$ cat src/rtl/mem_access_stage_if.sv
// Data-memory port of the MEM stage: one req/ack transaction at a time.
// The stage drives the request side; the memory returns a one-cycle ack with read data.
interface mem_access_stage_if #(
    parameter int ADDR_W = 10
);
    logic              dmem_req;
    logic              dmem_we;
    logic [ADDR_W-1:0] dmem_addr;
    logic [3:0]        dmem_be;
    logic [31:0]       dmem_wdata;
    logic              dmem_ack;
    logic [31:0]       dmem_rdata;

    modport master (
        output dmem_req, dmem_we, dmem_addr, dmem_be, dmem_wdata,
        input  dmem_ack, dmem_rdata
    );

    modport slave (
        input  dmem_req, dmem_we, dmem_addr, dmem_be, dmem_wdata,
        output dmem_ack, dmem_rdata
    );
endinterface

$ cat src/rtl/mem_access_stage.sv
// MEM-stage load/store unit: decodes the memory op, runs one req/ack transaction,
// formats store lanes / extends load data, and stalls the pipeline until done.
module mem_access_stage #(
    parameter int ADDR_W         = 10,
    parameter int CTRL_MEMR_BIT  = 3,
    parameter int CTRL_MEMW_BIT  = 4,
    parameter int CTRL_SIZE_LSB  = 5,
    parameter int CTRL_UNS_BIT   = 7,
    parameter int TIMEOUT_CYCLES = 255
) (
    input  logic                clk,
    input  logic                reset,
    input  logic [31:0]         MEM_ALU_R,
    input  logic [31:0]         MEM_CTRL,
    input  logic [31:0]         MEM_RF_B,
    input  logic                MEM_HALT,
    mem_access_stage_if.master  dmem,
    output logic                mem_stall,
    output logic [31:0]         MEM_LOAD_DATA,
    output logic                mem_misalign,
    output logic                mem_timeout
);

    typedef enum logic [1:0] {S_IDLE, S_BUSY, S_DONE} state_t;

    // Last counter value before abort: BUSY lasts at most TIMEOUT_CYCLES cycles.
    localparam logic [7:0] CNT_LAST = 8'(TIMEOUT_CYCLES - 1);

    function automatic logic [3:0] f_store_be(input logic [1:0] size, input logic [1:0] lane);
        case (size)
            2'b00:   f_store_be = 4'b0001 << lane;
            2'b01:   f_store_be = lane[1] ? 4'b1100 : 4'b0011;
            default: f_store_be = 4'b1111;
        endcase
    endfunction

    function automatic logic [31:0] f_store_wdata(input logic [1:0] size, input logic [31:0] b);
        case (size)
            2'b00:   f_store_wdata = {4{b[7:0]}};
            2'b01:   f_store_wdata = {2{b[15:0]}};
            default: f_store_wdata = b;
        endcase
    endfunction

    function automatic logic [31:0] f_load_fmt(input logic [1:0] size, input logic uns,
                                               input logic [1:0] lane, input logic [31:0] rd);
        logic [7:0]  v_b;
        logic [15:0] v_h;
        v_b = rd[8*lane +: 8];
        v_h = lane[1] ? rd[31:16] : rd[15:0];
        case (size)
            2'b00:   f_load_fmt = uns ? {24'b0, v_b} : {{24{v_b[7]}}, v_b};
            2'b01:   f_load_fmt = uns ? {16'b0, v_h} : {{16{v_h[15]}}, v_h};
            default: f_load_fmt = rd;
        endcase
    endfunction

    logic       w_memr, w_memw, w_uns, w_half, w_word, w_op, w_access, w_we;
    logic [1:0] w_size, w_lane;
    logic       w_unused;

    assign w_memr   = MEM_CTRL[CTRL_MEMR_BIT];
    assign w_memw   = MEM_CTRL[CTRL_MEMW_BIT];
    assign w_size   = MEM_CTRL[CTRL_SIZE_LSB +: 2];
    assign w_uns    = MEM_CTRL[CTRL_UNS_BIT];
    assign w_lane   = MEM_ALU_R[1:0];
    assign w_half   = (w_size == 2'b01);
    assign w_word   = w_size[1];
    assign w_op     = (w_memr | w_memw) & ~MEM_HALT;
    assign w_we     = w_memw & ~w_memr;
    assign w_unused = ^{MEM_CTRL, MEM_ALU_R};

    assign mem_misalign = w_op & ((w_half & w_lane[0]) | (w_word & (|w_lane)));
    assign w_access     = w_op & ~mem_misalign;

    state_t            r_state, w_next;
    logic              r_req, r_we, r_timeout, r_is_load, r_uns;
    logic [ADDR_W-1:0] r_addr;
    logic [3:0]        r_be;
    logic [31:0]       r_wdata, r_load;
    logic [1:0]        r_size, r_lane;
    logic [7:0]        r_cnt;
    logic              w_launch, w_ack_done, w_to, w_count;

    always_ff @(posedge clk or negedge reset) begin
        if (!reset) r_state <= S_IDLE;
        else        r_state <= w_next;
    end

    always_comb begin
        w_next     = r_state;
        w_launch   = 1'b0;
        w_ack_done = 1'b0;
        w_to       = 1'b0;
        w_count    = 1'b0;
        mem_stall  = 1'b0;
        case (r_state)
            S_IDLE: begin
                mem_stall = w_access;
                if (w_access) begin
                    w_launch = 1'b1;
                    w_next   = S_BUSY;
                end
            end
            S_BUSY: begin
                mem_stall = 1'b1;
                // Ack takes priority over an abort landing in the same cycle.
                if (dmem.dmem_ack) begin
                    w_ack_done = 1'b1;
                    w_next     = S_DONE;
                end else if (r_cnt == CNT_LAST) begin
                    w_to   = 1'b1;
                    w_next = S_DONE;
                end else begin
                    w_count = 1'b1;
                end
            end
            // The pipeline advances out of DONE, so the op is never relaunched.
            S_DONE:  w_next = S_IDLE;
            default: w_next = S_IDLE;
        endcase
    end

    always_ff @(posedge clk or negedge reset) begin
        if (!reset) begin
            r_req     <= 1'b0;
            r_we      <= 1'b0;
            r_addr    <= '0;
            r_be      <= '0;
            r_wdata   <= '0;
            r_load    <= '0;
            r_timeout <= 1'b0;
            r_cnt     <= '0;
            r_is_load <= 1'b0;
            r_uns     <= 1'b0;
            r_size    <= '0;
            r_lane    <= '0;
        end else begin
            r_timeout <= w_to;
            if (w_launch) begin
                r_req     <= 1'b1;
                r_we      <= w_we;
                r_addr    <= MEM_ALU_R[ADDR_W+1:2];
                r_be      <= f_store_be(w_size, w_lane);
                r_wdata   <= f_store_wdata(w_size, MEM_RF_B);
                r_is_load <= w_memr;
                r_uns     <= w_uns;
                r_size    <= w_size;
                r_lane    <= w_lane;
                r_cnt     <= '0;
            end
            if (w_count) r_cnt <= r_cnt + 8'd1;
            if (w_ack_done || w_to) r_req <= 1'b0;
            // Load result uses the format captured at launch, not the live control word.
            if (w_ack_done && r_is_load) r_load <= f_load_fmt(r_size, r_uns, r_lane, dmem.dmem_rdata);
            if (w_to && r_is_load) r_load <= '0;
        end
    end

    assign dmem.dmem_req   = r_req;
    assign dmem.dmem_we    = r_we;
    assign dmem.dmem_addr  = r_addr;
    assign dmem.dmem_be    = r_be;
    assign dmem.dmem_wdata = r_wdata;
    assign MEM_LOAD_DATA   = r_load;
    assign mem_timeout     = r_timeout;

endmodule

$ cat src/flat_wrapper.sv
// flat-port wrapper written by rule: the top's interface ports become plain ports
module mem_access_stage_flat 
#(
    parameter int ADDR_W         = 10,
    parameter int CTRL_MEMR_BIT  = 3,
    parameter int CTRL_MEMW_BIT  = 4,
    parameter int CTRL_SIZE_LSB  = 5,
    parameter int CTRL_UNS_BIT   = 7,
    parameter int TIMEOUT_CYCLES = 255
)
  (clk, reset, MEM_ALU_R, MEM_CTRL, MEM_RF_B, MEM_HALT, mem_stall, MEM_LOAD_DATA, mem_misalign, mem_timeout, dmem_dmem_req, dmem_dmem_we, dmem_dmem_addr, dmem_dmem_be, dmem_dmem_wdata, dmem_dmem_ack, dmem_dmem_rdata);
  mem_access_stage_if #(.ADDR_W(ADDR_W)) dmem_i ();
  input  logic clk;
  input  logic reset;
  input  logic [31:0] MEM_ALU_R;
  input  logic [31:0] MEM_CTRL;
  input  logic [31:0] MEM_RF_B;
  input  logic MEM_HALT;
  output logic mem_stall;
  output logic [31:0] MEM_LOAD_DATA;
  output logic mem_misalign;
  output logic mem_timeout;
  output wire logic [$bits(dmem_i.dmem_req)-1:0] dmem_dmem_req;
  output wire logic [$bits(dmem_i.dmem_we)-1:0] dmem_dmem_we;
  output wire logic [$bits(dmem_i.dmem_addr)-1:0] dmem_dmem_addr;
  output wire logic [$bits(dmem_i.dmem_be)-1:0] dmem_dmem_be;
  output wire logic [$bits(dmem_i.dmem_wdata)-1:0] dmem_dmem_wdata;
  input wire logic [$bits(dmem_i.dmem_ack)-1:0] dmem_dmem_ack;
  input wire logic [$bits(dmem_i.dmem_rdata)-1:0] dmem_dmem_rdata;
  assign dmem_dmem_req = dmem_i.dmem_req;
  assign dmem_dmem_we = dmem_i.dmem_we;
  assign dmem_dmem_addr = dmem_i.dmem_addr;
  assign dmem_dmem_be = dmem_i.dmem_be;
  assign dmem_dmem_wdata = dmem_i.dmem_wdata;
  assign dmem_i.dmem_ack = dmem_dmem_ack;
  assign dmem_i.dmem_rdata = dmem_dmem_rdata;
  mem_access_stage #(.ADDR_W(ADDR_W), .CTRL_MEMR_BIT(CTRL_MEMR_BIT), .CTRL_MEMW_BIT(CTRL_MEMW_BIT), .CTRL_SIZE_LSB(CTRL_SIZE_LSB), .CTRL_UNS_BIT(CTRL_UNS_BIT), .TIMEOUT_CYCLES(TIMEOUT_CYCLES)) u_core (.clk(clk), .reset(reset), .MEM_ALU_R(MEM_ALU_R), .MEM_CTRL(MEM_CTRL), .MEM_RF_B(MEM_RF_B), .MEM_HALT(MEM_HALT), .dmem(dmem_i), .mem_stall(mem_stall), .MEM_LOAD_DATA(MEM_LOAD_DATA), .mem_misalign(mem_misalign), .mem_timeout(mem_timeout));
endmodule
$ cat config.mk
export PLATFORM = ihp-sg13g2
export DESIGN_NAME = mem_access_stage_flat
export DESIGN_NICKNAME = d
export VERILOG_FILES = /design/src/rtl/mem_access_stage_if.sv /design/src/rtl/mem_access_stage.sv /design/src/flat_wrapper.sv
export SDC_FILE = /design/constraint.sdc
export NUM_CORES = 1
export LEC_CHECK = 0
export BUFFER_PORTS_ARGS = -buffer_cell sg13g2_buf_2
export CAP_MARGIN = 20
export CORE_UTILIZATION = 54
export DETAILED_ROUTE_END_ITERATION = 8
export PLACE_DENSITY_LB_ADDON = 0.25
export SKIP_LAST_GASP = 1
export SLEW_MARGIN = 10
export SYNTH_ARGS = -nofsm -noshare
export SYNTH_HDL_FRONTEND = slang
export SYNTH_SLANG_ARGS = --single-unit
$ cat constraint.sdc
create_clock -name clk -period 3.16 [get_ports clk]
set_input_delay 0.632 -clock clk [delete_from_list [all_inputs] [get_ports clk]]
set_output_delay 0.632 -clock clk [all_outputs]
set_load 0.03 [all_outputs]
$ cat ihp-sg13g2_excerpts/config.mk
# From ihp-sg13g2/config.mk (excerpt)
# A value set with ?= is a default, which the design's own settings replace.
export DONT_USE_CELLS += \
sg13g2_lgcp_1 \
sg13g2_sighold \
sg13g2_slgcp_1 \
sg13g2_dfrbp_2
export CORE_MARGIN ?= 17.5
export PLACE_DENSITY ?= 0.65
export MIN_ROUTING_LAYER    ?= Metal2
export MAX_ROUTING_LAYER    ?= Metal5
$ cat ihp-sg13g2_excerpts/tech.lef
# From ihp-sg13g2/lef/sg13g2_tech.lef (excerpt)
LAYER Metal2
  TYPE ROUTING ;
  DIRECTION VERTICAL ;
  PITCH 0.48 ;
  WIDTH 0.20 ;
END Metal2
LAYER Metal3
  TYPE ROUTING ;
  DIRECTION HORIZONTAL ;
  PITCH 0.42 ;
  WIDTH 0.20 ;
END Metal3
LAYER Metal4
  TYPE ROUTING ;
  DIRECTION VERTICAL ;
  PITCH 0.48 ;
  WIDTH 0.20 ;
END Metal4
LAYER Metal5
  TYPE ROUTING ;
  DIRECTION HORIZONTAL ;
  PITCH 0.42 ;
  WIDTH 0.20 ;
END Metal5
# From ihp-sg13g2/lef/sg13g2_stdcell.lef (excerpt)
SITE CoreSite
  CLASS CORE ;
  SIZE 0.48 BY 3.78 ;
END CoreSite
$ cat ihp-sg13g2_excerpts/setRC.tcl
# From ihp-sg13g2/setRC.tcl (excerpt)
# kohm/um and pF/um, for estimates until the routed wires are extracted.
set_layer_rc -layer Metal2 -resistance 2.53519E-03 -capacitance 1.69121E-04
set_layer_rc -layer Metal3 -resistance 1.54329E-03 -capacitance 1.82832E-04
set_layer_rc -layer Metal4 -resistance 6.31424E-04 -capacitance 1.66454E-04
set_layer_rc -layer Metal5 -resistance 6.84051E-04 -capacitance 8.57431E-05
set_wire_rc -signal -resistance 2.07259E-03 -capacitance 1.73072E-04
set_wire_rc -clock -resistance 2.48603E-03 -capacitance 1.44812E-04
$ cat ihp-sg13g2_excerpts/cells.lib
/* Excerpt of the cell library that the flow read, with its values unchanged. Cells: for some kinds
   of gate, the type with the most instances after synthesis of run 1. It also covers part of the
   worst setup path after synthesis of run 1. Delay tables are given for some arcs of that path, cut
   to the rows and columns near its slews and loads. Other cells, attributes and tables are omitted.
   */
/* ihp-sg13g2/lib/sg13g2_stdcell_typ_1p20V_25C.lib */
library (sg13g2_stdcell_typ_1p20V_25C) {
  delay_model : table_lookup;
  capacitive_load_unit (1,pf);
  leakage_power_unit : "1pW";
  time_unit : "1ns";
  voltage_unit : "1V";
  nom_temperature : 25;
  nom_voltage : 1.2;
  operating_conditions (sg13g2_stdcell_typ_1p20V_25C) {
    process : 1;
    temperature : 25;
    voltage : 1.2;
  }
  lu_table_template (TIMING_DELAY_7x7ds1) {
    variable_1 : input_net_transition;
    variable_2 : total_output_net_capacitance;
  }
  cell (sg13g2_a21oi_1) {
    area : 9.072;
    pin (Y) {
      direction : "output";
      function : "!((A1*A2)+B1)";
      timing () {
        related_pin : "A2";
        timing_sense : negative_unate;
        timing_type : combinational;
        cell_rise (TIMING_DELAY_7x7ds1) {
          index_1 ("0.0186, 0.0966, 0.174");
          index_2 ("0.001, 0.0234, 0.039");
          values ( \
            "0.0549455, 0.186451, 0.276798", \
            "0.0831245, 0.219637, 0.310125", \
            "0.100136, 0.247476, 0.338835" \
          );
        }
      }
    }
    pin (A1) {
      direction : "input";
      capacitance : 0.00301392;
    }
    pin (A2) {
      direction : "input";
      capacitance : 0.00304949;
    }
    pin (B1) {
      direction : "input";
      capacitance : 0.00287829;
    }
  }
  cell (sg13g2_buf_2) {
    area : 9.072;
    pin (X) {
      direction : "output";
      function : "A";
      timing () {
        related_pin : "A";
        timing_sense : positive_unate;
        timing_type : combinational;
        cell_fall (TIMING_DELAY_7x7ds1) {
          index_1 ("0.0186, 0.0966");
          index_2 ("0.001, 0.0468");
          values ( \
            "0.0610477, 0.122568", \
            "0.0973287, 0.160149" \
          );
        }
      }
    }
    pin (A) {
      direction : "input";
      capacitance : 0.00261926;
    }
  }
  cell (sg13g2_buf_8) {
    area : 23.5872;
    pin (X) {
      direction : "output";
      function : "A";
      timing () {
        related_pin : "A";
        timing_sense : positive_unate;
        timing_type : combinational;
        cell_fall (TIMING_DELAY_7x7ds1) {
          index_1 ("0.0186, 0.0966, 0.174");
          index_2 ("0.001, 0.1872, 0.312");
          values ( \
            "0.0630408, 0.128584, 0.164302", \
            "0.100198, 0.166951, 0.202729", \
            "0.124937, 0.193854, 0.229647" \
          );
        }
      }
    }
    pin (A) {
      direction : "input";
      capacitance : 0.00856578;
    }
  }
  cell (sg13g2_dfrbpq_1) {
    area : 48.9888;
    cell_leakage_power : 510.516;
    pin (Q) {
      direction : "output";
      function : "IQ";
    }
    pin (CLK) {
      direction : "input";
      capacitance : 0.00276968;
    }
    pin (D) {
      direction : "input";
      capacitance : 0.00141962;
    }
    pin (RESET_B) {
      direction : "input";
      capacitance : 0.00508666;
    }
    ff (IQ,IQN) {
      clear : "RESET_B'";
      clocked_on : "CLK";
      next_state : "D";
    }
  }
  cell (sg13g2_nand2_1) {
    area : 7.2576;
    cell_leakage_power : 81.2456;
    pin (Y) {
      direction : "output";
      function : "!(A*B)";
      timing () {
        related_pin : "B";
        timing_sense : negative_unate;
        timing_type : combinational;
        cell_rise (TIMING_DELAY_7x7ds1) {
          index_1 ("0.0186, 0.0966");
          index_2 ("0.0234, 0.039, 0.0648");
          values ( \
            "0.090237, 0.133536, 0.204924", \
            "0.133473, 0.178013, 0.249646" \
          );
        }
      }
    }
    pin (A) {
      direction : "input";
      capacitance : 0.00288593;
    }
    pin (B) {
      direction : "input";
      capacitance : 0.00297812;
    }
  }
  cell (sg13g2_nor2_1) {
    area : 7.2576;
    pin (Y) {
      direction : "output";
      function : "!(A+B)";
      timing () {
        related_pin : "B";
        timing_sense : negative_unate;
        timing_type : combinational;
        cell_fall (TIMING_DELAY_7x7ds1) {
          index_1 ("0.0186, 0.0966, 0.174");
          index_2 ("0.001, 0.0234, 0.039");
          values ( \
            "0.0219387, 0.0737406, 0.108211", \
            "0.0431965, 0.119781, 0.157191", \
            "0.0545436, 0.154157, 0.198188" \
          );
        }
      }
    }
    pin (A) {
      direction : "input";
      capacitance : 0.00304068;
    }
    pin (B) {
      direction : "input";
      capacitance : 0.00291906;
    }
  }
  cell (sg13g2_o21ai_1) {
    area : 9.072;
    cell_leakage_power : 126.64;
    pin (Y) {
      direction : "output";
      function : "!((A1+A2)*B1)";
    }
    pin (A1) {
      direction : "input";
      capacitance : 0.00337155;
    }
    pin (A2) {
      direction : "input";
      capacitance : 0.0033406;
    }
    pin (B1) {
      direction : "input";
      capacitance : 0.00320963;
    }
  }
  cell (sg13g2_or4_1) {
    area : 14.5152;
    pin (X) {
      direction : "output";
      function : "(A+B+C+D)";
      timing () {
        related_pin : "C";
        timing_sense : positive_unate;
        timing_type : combinational;
        cell_fall (TIMING_DELAY_7x7ds1) {
          index_1 ("0.0186, 0.0966, 0.174");
          index_2 ("0.001, 0.0234");
          values ( \
            "0.166238, 0.252877", \
            "0.191865, 0.279143", \
            "0.213231, 0.301363" \
          );
        }
      }
    }
    pin (A) {
      direction : "input";
      capacitance : 0.00258785;
    }
    pin (B) {
      direction : "input";
      capacitance : 0.00249715;
    }
    pin (C) {
      direction : "input";
      capacitance : 0.00246439;
    }
    pin (D) {
      direction : "input";
      capacitance : 0.00238229;
    }
  }
}
* Cells and area after synthesis of run 1, for the excerpt's cell types
Cells by type:
- dfrbpq_1 | count 97, area 4751.9 sq um
- nand2_1 | count 73, area 529.8 sq um
- o21ai_1 | count 54, area 489.9 sq um
- a21oi_1 | count 50, area 453.6 sq um
- nor2_1 | count 14, area 101.6 sq um
- buf_2 | count 12, area 108.9 sq um
- buf_8 | count 4, area 94.3 sq um
- or4_1 | count 1, area 14.5 sq um
- other types (23) | count 193, area 2322.3 sq um
- total | count 498, area 8866.8 sq um

* Worst setup path after synthesis of run 1, arc by arc
Ideal clock, no wire load.
Launch: kind input to output, arrival at the input port 0.6320 ns
Arc by arc:
- a21oi_1 | arc A2->Y, edges fall->rise, slew at the input 0.0000 ns, fanout 2, output load 0.0060 pF, arc delay 0.0773 ns, output arrival 0.7093 ns
- nor2_1 | arc B->Y, edges rise->fall, slew at the input 0.0750 ns, fanout 2, output load 0.0081 pF, arc delay 0.0593 ns, output arrival 0.7686 ns
- or4_1 | arc C->X, edges fall->fall, slew at the input 0.0441 ns, fanout 1, output load 0.0026 pF, arc delay 0.1807 ns, output arrival 0.9493 ns
- buf_2 | arc A->X, edges fall->fall, slew at the input 0.0408 ns, fanout 4, output load 0.0171 pF, arc delay 0.0932 ns, output arrival 1.0425 ns
- buf_8 | arc A->X, edges fall->fall, slew at the input 0.0396 ns, fanout 10, output load 0.0291 pF, arc delay 0.0830 ns, output arrival 1.1255 ns
- buf_2 | arc A->X, edges fall->fall, slew at the input 0.0271 ns, fanout 10, output load 0.0309 pF, arc delay 0.1052 ns, output arrival 1.2307 ns
- nand2_1 | arc B->Y, edges fall->rise, slew at the input 0.0591 ns, fanout 1, output load 0.0300 pF, arc delay 0.1313 ns, output arrival 1.3620 ns
At the end point: arrival time 1.3620 ns, required time 2.5280 ns, path slack 1.1660 ns

==> results of run 1 <==
critical path, stage by stage:
cell and delay [ps]:
sg13g2_buf_2 90, sg13g2_a21oi_1 100, sg13g2_nor2_1 70, sg13g2_or4_1 220, sg13g2_nand2_1 60, sg13g2_buf_2 120
worst max-delay path by stage:
stage,cells past startpoint,end,slack (ps),start
2_1_floorplan,7,mem_stall,1170,MEM_ALU_R[0]
3_3_place_gp,9,u_core.dmem.dmem_wdata[6]$_DFFE_PN0P_,1020,MEM_CTRL[5]
3_5_place_dp,9,u_core.dmem.dmem_wdata[6]$_DFFE_PN0P_,1010,MEM_CTRL[5]
4_1_cts,6,mem_stall,1210,MEM_ALU_R[0]
5_1_grt,6,mem_stall,1150,MEM_ALU_R[0]
6_report,6,mem_stall,1230,MEM_CTRL[5]
layout make-up:
type,count,area share
Clock buffer,17,0.0363
Clock inverter,15,0.00756
Inverter,7,0.00353
Multi-Input combinational cell,357,0.334
Sequential cell,97,0.440
Timing Repair Buffer,223,0.178
power by group through the flow:
| stage | clock, mW | combinational (mW) | sequential (mW) |
|---|---|---|---|
| global route | 0.769 | 1.31 | 2.42 |
| global placement | 0 | 1.20 | 2.39 |
| floorplan | 0 | 0.442 | 2.71 |
| finish | 0.712 | 1.22 | 2.38 |
| detailed placement | 0 | 1.23 | 2.40 |
| CTS | 0.724 | 1.23 | 2.39 |
per-layer routing:
layer,routed length [microns],vias up,global-route usage
Metal5,0,-,0
Metal4,814,0,0.00517
Metal3,8160,96,0.146
Metal2,10200,1962,0.251
Metal1,-,2221,-
placed cells by master (no fill, tap or decap):
master and n:
sg13g2_nand2_2 14, sg13g2_a21o_1 12, sg13g2_or4_1 1, sg13g2_nand2_1 73
sg13g2_dfrbpq_1 97, sg13g2_o21ai_1 54, sg13g2_a221oi_1 10, sg13g2_inv_1 22
sg13g2_buf_8 16, sg13g2_nor2_1 14, sg13g2_nand4_1 1, sg13g2_a21oi_1 50
sg13g2_xor2_1 2, sg13g2_buf_2 168, sg13g2_nand3_1 25, sg13g2_and3_1 1
sg13g2_nor3_1 10, sg13g2_and4_1 1, sg13g2_buf_1 55, sg13g2_nor2b_2 1
sg13g2_and4_2 1, sg13g2_buf_4 1, sg13g2_and2_1 4, sg13g2_nor3_2 1
sg13g2_nor2_2 2, sg13g2_nor2b_1 26, sg13g2_nand2b_1 12, sg13g2_a22oi_1 4
sg13g2_mux2_1 37, sg13g2_nor4_2 1
cells by family (layout without fill, tap and decap cells):
logic type / Yosys count / count (layout) / share of synthesized area
compound gates: 130 / 130 / 0.145
flops: 97 / 97 / 0.536
xor+xnor: 2 / 2 / 0.00327
buf+inv: 44 / 262 / 0.0571
mux: 37 / 37 / 0.0757
simple gates: 188 / 188 / 0.183
flip-flops by register name, indices dropped and copies added (netlist names):
name / count
u_core.MEM_LOAD_DATA: 32
u_core.dmem.dmem_wdata: 32
u_core.dmem.dmem_addr: 10
u_core.r_cnt: 8
u_core.dmem.dmem_be: 4
u_core.r_lane: 2
u_core.r_size: 2
u_core.r_state: 2
u_core.dmem.dmem_req: 1
u_core.dmem.dmem_we: 1
u_core.mem_timeout: 1
u_core.r_is_load: 1
u_core.r_uns: 1
==> out/metrics.yaml, run 1 <==
pwr:
  netSwitchingFraction: 0.287
  vdd_drop_max_uv: 3450
  finalPower_mw: 4.31
  power_per_cell_area_mw_per_mm2: 399
  power_frac_clock: 0.165
  p_seq_frac: 0.552
  power.net_switching_mw: 1.24
  power_leakage_nw: 394
  combPwrFrac: 0.282
  intPower_mw: 3.07
synth:
  synth_cells: 498
  synth_largest_area_cell: "sg13g2_dfrbpq_1"
  yosys.cell_types.count: 31
  seq_area_frac_synth: 0.536
  postSynthNetCount: 630
  dominantRegCellSynth: "sg13g2_dfrbpq_1"
  dominant_cell_by_count_in_the_synthesized_netlist: "sg13g2_dfrbpq_1"
  synth.cell_area_sq_mm: 0.00887
  synth_common_cells: "97 x sg13g2_dfrbpq_1, 73 x sg13g2_nand2_1, 54 x sg13g2_o21ai_1"
  top_area_cells_in_the_synthesized_netlist: "sg13g2_dfrbpq_1 54%, sg13g2_mux2_1 7.6%, sg13g2_nand2_1 6.0%"
  syn_avg_cell_area_sq_um: 17.8
  yosys_warnings: 1
  yosysTopAreaCellShare: 0.536
  flop_and_latch_count_out_of_synthesis: 97
die:
  core-area_sq_mm: 0.0159
  die_area_sq_mm: 0.0266
  tap_cells: 0
  design.portCount: 215
  die_width_microns: 163
  floorplan.die.height_microns: 163
  rows: 33
  floorplan.initialDensity: 0.557
route:
  detail_route.first_pass.iterations: 4
  routedWlPerCell_microns: 26.8
  dr.first_iter.drc_count: 278
  number_of_antenna_violating_nets_in_the_routed_design: 0
  drc: 0
  drt_wl_total_microns: 19200
  via_per_inst: 5.98
  via_total_after_detailed_routing: 4279
cts:
  cts_sinks: 97
  worstSkewPairLatency_ps: 340
  cts.repair_timing.setup_buffer_count: 0
  ctsLongestPathBuffers: 2
  clkSlewWorstSetupHoldPaths_ps: 40
  cts-hold-fix-buffers: 0
  htree_levels: 4
  cts-buffers-inserted: 17
  postCtsResizedCells: 0
  tritoncts_clock_tree: "built"
  clock-root-buffer: "sg13g2_buf_4"
placement:
  place_hpwl_microns: 15700
  place_inst: 684
  dpl-instance-area_sq_mm: 0.0103
  globalplace.congestion: 0.561
  io_port_bufs: 167
  pre_cts_setup_slack_ps: 1010
setup_path:
  worst_flop_to_flop_path_endpoint: "u_core.MEM_LOAD_DATA[31]$_DFFE_PN0P_"
  ff2ff_path_depth: 6
  crit_path_max_fanout: 7
  critical_path.endpoint_type: "output pin"
  critical_path_required_ps: 2530
  data_arrival_at_the_endpoint_of_the_critical_path_ps: 1300
  critPathLaunchType: "primary input"
  timing_worst_setup_path_type: "in -> out"
  worst-r2r-setup-slack_ps: 1640
  regToRegStartpoint: "u_core.r_cnt[2]$_DFFE_PN0P_"
sta:
  setup_total_negative_slack_ps: 0
  timing.max_slew.rel_slack: 0.776
  setup_viol: 0
  grt_setup_unrepaired: "no"
  ratio_of_final_minimum_period_to_clock_period: 0.610
  skew_ps: 9.45
  finalHoldWorstSlack_ps: 285
  max_slew.worst_pin.slew_ps: 563
  clock.fmax_mhz: 518
  fin_crit_ps: 1930
  post-route-worst-setup-slack_ps: 1230
  timing_hold_violations_final: 0
  timing.final.max_slew_violations: 0
  drv_fanout: 1
outcome:
  failed_checks: "max-fanout violations"
  outcome: "finished, violations left"
final_layout:
  synthToLayoutAreaGrowth_pct: 21.8
  antenna_cells: 0
  finalCoreUtilization: 0.678
  finish.cell_count_without_fillers: 716
  fraction_of_final_layout_cells_sized_beyond_drive_strength_1: 0.286
  total_nets_final: 835
  multiInputGateArea_sq_mm: 0.00361
  regArea_sq_mm: 0.00475
  fillers: 774
  finalInstanceArea_sq_mm: 0.0108
global_route:
  overflow: 0
  grt_pass1_wl_microns: 29600
  grt_start_max_net_pins: 17
  global_route.usage.total: 0.0973
  antenna_violations_before_repair: 0
  via_count_of_the_first_global_routing_pass: 4512
run:
  maximum_capacitance_violations: 0
min_path:
  startpoint_of_the_tightest_hold_check_path: "u_core.dmem.dmem_wdata[31]$_DFFE_PN0P_"
  hold_class: "reg -> reg"
  timing.hold.worst_path_depth: 2
  hold_end: "u_core.dmem.dmem_wdata[31]$_DFFE_PN0P_"
(Power assumes the default switching activity.)
==> run 2: changes to the inputs <==
--- a/config.mk
+++ b/config.mk
@@ -7,7 +7,7 @@
 export LEC_CHECK = 0
 export BUFFER_PORTS_ARGS = -buffer_cell sg13g2_buf_2
 export CAP_MARGIN = 20
-export CORE_UTILIZATION = 54
+export CORE_UTILIZATION = 45
 export DETAILED_ROUTE_END_ITERATION = 8
 export PLACE_DENSITY_LB_ADDON = 0.25
 export SKIP_LAST_GASP = 1
==> constraint.sdc (replaced) <==
create_clock -name clk -period 1.6 [get_ports clk]
set_input_delay 0.32 -clock clk [delete_from_list [all_inputs] [get_ports clk]]
set_output_delay 0.32 -clock clk [all_outputs]
set_load 0.03 [all_outputs]
==> out/metrics.yaml, run 2 (same netlist as run 1, synthesis figures left out) <==
outcome:
  outcome: "finished, violations left"
  failed_checks: "max-fanout violations"
placement:
  io_port_bufs: 167
  globalplace.congestion: 0.551
  place_hpwl_microns: 16700
  pre_cts_setup_slack_ps: 92.8
  dpl-instance-area_sq_mm: 0.0105
final_layout:
  synthToLayoutAreaGrowth_pct: 27.4
  fraction_of_final_layout_cells_sized_beyond_drive_strength_1: 0.294
  most-common-layout-cells: "174 x sg13g2_buf_2, 97 x sg13g2_dfrbpq_1, 73 x sg13g2_nand2_1, 57 x sg13g2_buf_1, 54 x sg13g2_o21ai_1"
  final_common_cell: "sg13g2_buf_2"
  antenna_cells: 0
  finalInstanceArea_sq_mm: 0.0113
  total_nets_final: 846
min_path:
  timing.hold.worst_path_depth: 2
  hold_class: "in -> reg"
cts:
  postCtsResizedCells: 0
  cts_sinks: 97
  cts-buffers-inserted: 17
  worstSkewPairLatency_ps: 300
  cts-hold-fix-buffers: 0
  clock-root-buffer: "sg13g2_buf_8"
  tritoncts_clock_tree: "built"
  ctsLongestPathBuffers: 2
  clkSlewWorstSetupHoldPaths_ps: 30
  cts.repair_timing.setup_buffer_count: 0
  htree_levels: 4
die:
  design.portCount: 215
  die_area_sq_mm: 0.0308
  tap_cells: 0
  floorplan.initialDensity: 0.466
  floorplan.die.height_microns: 175
  rows: 36
  core-area_sq_mm: 0.0190
  die_width_microns: 175
setup_path:
  critical_path_required_ps: 1760
  critical_path.endpoint_type: "register"
  timing_worst_setup_path_type: "reg -> reg"
  ff2ff_path_depth: 6
  data_arrival_at_the_endpoint_of_the_critical_path_ps: 1600
  crit_path_max_fanout: 8
  critPathLaunchType: "register"
sta:
  fin_crit_ps: 1440
  timing.final.max_slew_violations: 0
  setup_total_negative_slack_ps: 0
  setup_viol: 0
  post-route-worst-setup-slack_ps: 162
  grt_setup_unrepaired: "no"
  timing_hold_violations_final: 0
  clock.fmax_mhz: 695
  max_slew.worst_pin.slew_ps: 473
  ratio_of_final_minimum_period_to_clock_period: 0.899
  timing.max_slew.rel_slack: 0.811
  drv_fanout: 1
  skew_ps: 7.78
global_route:
  overflow: 0
  grt_start_max_net_pins: 17
  global_route.usage.total: 0.0894
  grt_pass1_wl_microns: 31100
  via_count_of_the_first_global_routing_pass: 4521
  antenna_violations_before_repair: 0
route:
  detail_route.first_pass.iterations: 4
  drt_wl_total_microns: 20600
  via_total_after_detailed_routing: 4414
  number_of_antenna_violating_nets_in_the_routed_design: 0
  via_per_inst: 6.07
  drc: 0
  dr.first_iter.drc_count: 279
  routedWlPerCell_microns: 28.3
run:
  maximum_capacitance_violations: 0
pwr:
  power_leakage_nw: 560
  power_per_cell_area_mw_per_mm2: 837
  vdd_drop_max_uv: 6930
-- run 2: changes by cell type in the layout (fill, tap and decap cells not counted), sizes merged --
cell  change
buf      +11
-- run 2: layout make-up --
| type | instances | area, sq um |
|---|---|---|
| clock buffer | 17 | 749 |
| inverter | 7 | 38.1 |
| sequential | 97 | 4750 |
| fill | 1026 | 7710 |
| multi-input combinational | 357 | 3610 |
| timing repair buffer | 234 | 2060 |
| clock inverter | 15 | 81.6 |
-- run 2: layer usage --
metal | wire length (microns) | GRT usage | vias up
Metal1 | - | - | 2246
Metal5 | 15 | 0 | -
Metal3 | 9190 | 0.142 | 93
Metal4 | 440 | 0 | 6
Metal2 | 10900 | 0.224 | 2069
-- run 2: power breakdown --
group	internal (mW)	switching, mW
logic	0.920	1.52
clock network	1.52	0.759
registers	4.39	0.339
-- run 2: metrics by stage --
stage | utilization | total power [mW] | hold slack, ps | cells
floorplan | - | 6.22 | 271 | 498
global placement | 0.550 | 7.15 | 272 | 695
detailed placement | 0.550 | 7.22 | 276 | 695
CTS | 0.594 | 9.53 | 199 | 727
global route | 0.594 | 9.85 | 196 | 727
finish | 0.594 | 9.45 | 217 | 727
-- run 2: path summary, 6_finish.rpt --
| check | startpoint | slack [ps] | end |
|---|---|---|---|
| max in group asynchronous | reset | 810 | u_core.MEM_LOAD_DATA[16]$_DFFE_PN0P_ |
| max reg2reg | u_core.r_cnt[2]$_DFFE_PN0P_ | 160 | u_core.MEM_LOAD_DATA[16]$_DFFE_PN0P_ |
| min reg2reg | u_core.MEM_LOAD_DATA[8]$_DFFE_PN0P_ | 280 | u_core.MEM_LOAD_DATA[8]$_DFFE_PN0P_ |
| min | MEM_CTRL[7] | 220 | u_core.r_uns$_DFFE_PN0P_ |
| max | u_core.r_cnt[2]$_DFFE_PN0P_ | 160 | u_core.MEM_LOAD_DATA[16]$_DFFE_PN0P_ |
| min in group asynchronous | reset | 240 | u_core.dmem.dmem_addr[8]$_DFFE_PN0P_ |
-- run 2: critical path: stages, from the launching register on --
cell and delay [ps]:
sg13g2_dfrbpq_1 220, sg13g2_and4_2 220, sg13g2_and4_1 240, sg13g2_o21ai_1 270, sg13g2_buf_2 210, sg13g2_nand2_1 60
sg13g2_nand3_1 80
==> run 3: changes to the inputs <==
--- a/config.mk
+++ b/config.mk
@@ -9,7 +9,7 @@
 export CAP_MARGIN = 20
 export CORE_UTILIZATION = 45
 export DETAILED_ROUTE_END_ITERATION = 8
-export PLACE_DENSITY_LB_ADDON = 0.25
+export PLACE_DENSITY = 0.8
 export SKIP_LAST_GASP = 1
 export SLEW_MARGIN = 10
 export SYNTH_ARGS = -nofsm -noshare
==> out/metrics.yaml, run 3 (same netlist as run 1, synthesis figures left out) <==
outcome:
  outcome: "finished, violations left"
  failed_checks: "max-fanout violations"
final_layout:
  fillers: 993
  total_nets_final: 844
  synthToLayoutAreaGrowth_pct: 26.8
  finalInstanceArea_sq_mm: 0.0112
  fraction_of_final_layout_cells_sized_beyond_drive_strength_1: 0.291
  final_common_cell: "sg13g2_buf_2"
  multiInputGateArea_sq_mm: 0.00361
  antenna_cells: 0
  finalCoreUtilization: 0.592
  regArea_sq_mm: 0.00475
  most-common-layout-cells: "171 x sg13g2_buf_2, 97 x sg13g2_dfrbpq_1, 73 x sg13g2_nand2_1, 58 x sg13g2_buf_1, 54 x sg13g2_o21ai_1"
sta:
  setup_viol: 0
  skew_ps: 7.25
  clock.fmax_mhz: 719
  finalHoldWorstSlack_ps: 200
  ratio_of_final_minimum_period_to_clock_period: 0.869
  timing_hold_violations_final: 0
  drv_fanout: 1
  timing.final.max_slew_violations: 0
  grt_setup_unrepaired: "no"
  timing.max_slew.rel_slack: 0.820
  fin_crit_ps: 1390
  max_slew.worst_pin.slew_ps: 450
  setup_total_negative_slack_ps: 0
global_route:
  global_route.usage.total: 0.0897
  via_count_of_the_first_global_routing_pass: 4447
  grt_start_max_net_pins: 17
  grt_pass1_wl_microns: 31200
  antenna_violations_before_repair: 0
  overflow: 0
route:
  wl_metal2_microns: 9830
  via_per_inst: 5.87
  maxUsedRoutingLayer: "Metal5"
  routedWlPerCell_microns: 28.1
  number_of_antenna_violating_nets_in_the_routed_design: 0
  drt_wl_total_microns: 20400
  metal4_length_microns: 540
  dr.first_iter.drc_count: 196
  via_total_after_detailed_routing: 4259
  dr_wl_metal3_microns: 9980
  detail_route.first_pass.iterations: 4
  drc: 0
setup_path:
  critical_path.endpoint_type: "output pin"
  data_arrival_at_the_endpoint_of_the_critical_path_ps: 1070
  timing_worst_setup_path_type: "in -> out"
  critical_path_required_ps: 1280
  critPathLaunchType: "primary input"
  crit_path_max_fanout: 8
min_path:
  hold_class: "in -> reg"
pwr:
  p_seq_frac: 0.500
  combPwrFrac: 0.259
  power.net_switching_mw: 2.63
  power_leakage_nw: 567
  finalPower_mw: 9.46
  intPower_mw: 6.83
  vdd_drop_max_uv: 7750
  power_frac_clock: 0.241
  netSwitchingFraction: 0.278
  power_per_cell_area_mw_per_mm2: 841
cts:
  cts.repair_timing.setup_buffer_count: 0
  cts-buffers-inserted: 17
  cts-hold-fix-buffers: 0
  postCtsResizedCells: 0
  clkSlewWorstSetupHoldPaths_ps: 30
  htree_levels: 4
  cts_sinks: 97
  tritoncts_clock_tree: "built"
  worstSkewPairLatency_ps: 300
  clock-root-buffer: "sg13g2_buf_8"
  ctsLongestPathBuffers: 2
die:
  rows: 36
  tap_cells: 0
  die_width_microns: 175
  design.portCount: 215
  floorplan.die.height_microns: 175
  floorplan.initialDensity: 0.466
  die_area_sq_mm: 0.0308
  core-area_sq_mm: 0.0190
placement:
  io_port_bufs: 167
  place_hpwl_microns: 16700
  globalplace.congestion: 0.600
  dpl-instance-area_sq_mm: 0.0104
run:
  maximum_capacitance_violations: 0
==> run 3: changes by cell type in the layout (fill, tap and decap cells not counted) <==
cell          before  now
sg13g2_buf_1      57   58
sg13g2_buf_2     174  171
sg13g2_buf_4       0    3
sg13g2_buf_8       4    1
==> run 3: cell type report <==
class | count | share of cell area
Timing Repair Buffer | 232 | 0.179
Clock buffer | 17 | 0.0666
Inverter | 7 | 0.00339
Multi-Input combinational cell | 357 | 0.321
Sequential cell | 97 | 0.423
Clock inverter | 15 | 0.00726
==> run 3: per-stage QoR <==
step | setup slack, ps | instances
2_1_floorplan | 230 | 498
3_3_place_gp | 139 | 693
3_5_place_dp | 96.7 | 693
4_1_cts | 167 | 725
5_1_grt | 56.6 | 725
6_report | 210 | 725
==> run 3: power by group through the flow <==
stage                     Sequential [mW]  Clock [mW]  Combinational [mW]
final                                4.73        2.28                2.45
after global routing                 4.80        2.42                2.64
after CTS                            4.74        2.32                2.47
after detailed placement             4.76           0                2.47
after global placement               4.73           0                2.40
after floorplan                      5.34           0               0.872
==> run 3: per-layer routing <==
metal   up-vias  global-route usage
Metal3       91               0.154
Metal5        -                   0
Metal1     2236                   -
Metal4        5            0.000588
Metal2     1927               0.210
==> run 3: path summary, 6_finish.rpt <==
kind                                                        start                                endpoint  slack (ps)  cells after the start
setup / recovery                                      MEM_CTRL[5]                               mem_stall         210                      6
hold / removal                                        MEM_CTRL[3]         u_core.dmem.dmem_we$_DFFE_PN0P_         200                      2
setup reg to reg                      u_core.r_cnt[2]$_DFFE_PN0P_    u_core.MEM_LOAD_DATA[16]$_DFFE_PN0P_         210                      6
hold reg to reg            u_core.dmem.dmem_wdata[14]$_DFFE_PN0P_  u_core.dmem.dmem_wdata[14]$_DFFE_PN0P_         280                      2
max in group asynchronous                                   reset   u_core.dmem.dmem_wdata[5]$_DFFE_PN0P_         800                      3
min in group asynchronous                                   reset           u_core.r_state[0]$_DFFE_PN0P_         260                      1
==> run 3: worst max-delay path, stage by stage <==
cell and delay, ps:
sg13g2_buf_2 100, sg13g2_a21oi_1 120, sg13g2_nor2_1 80, sg13g2_or4_1 250, sg13g2_nand2_1 70, sg13g2_buf_2 120
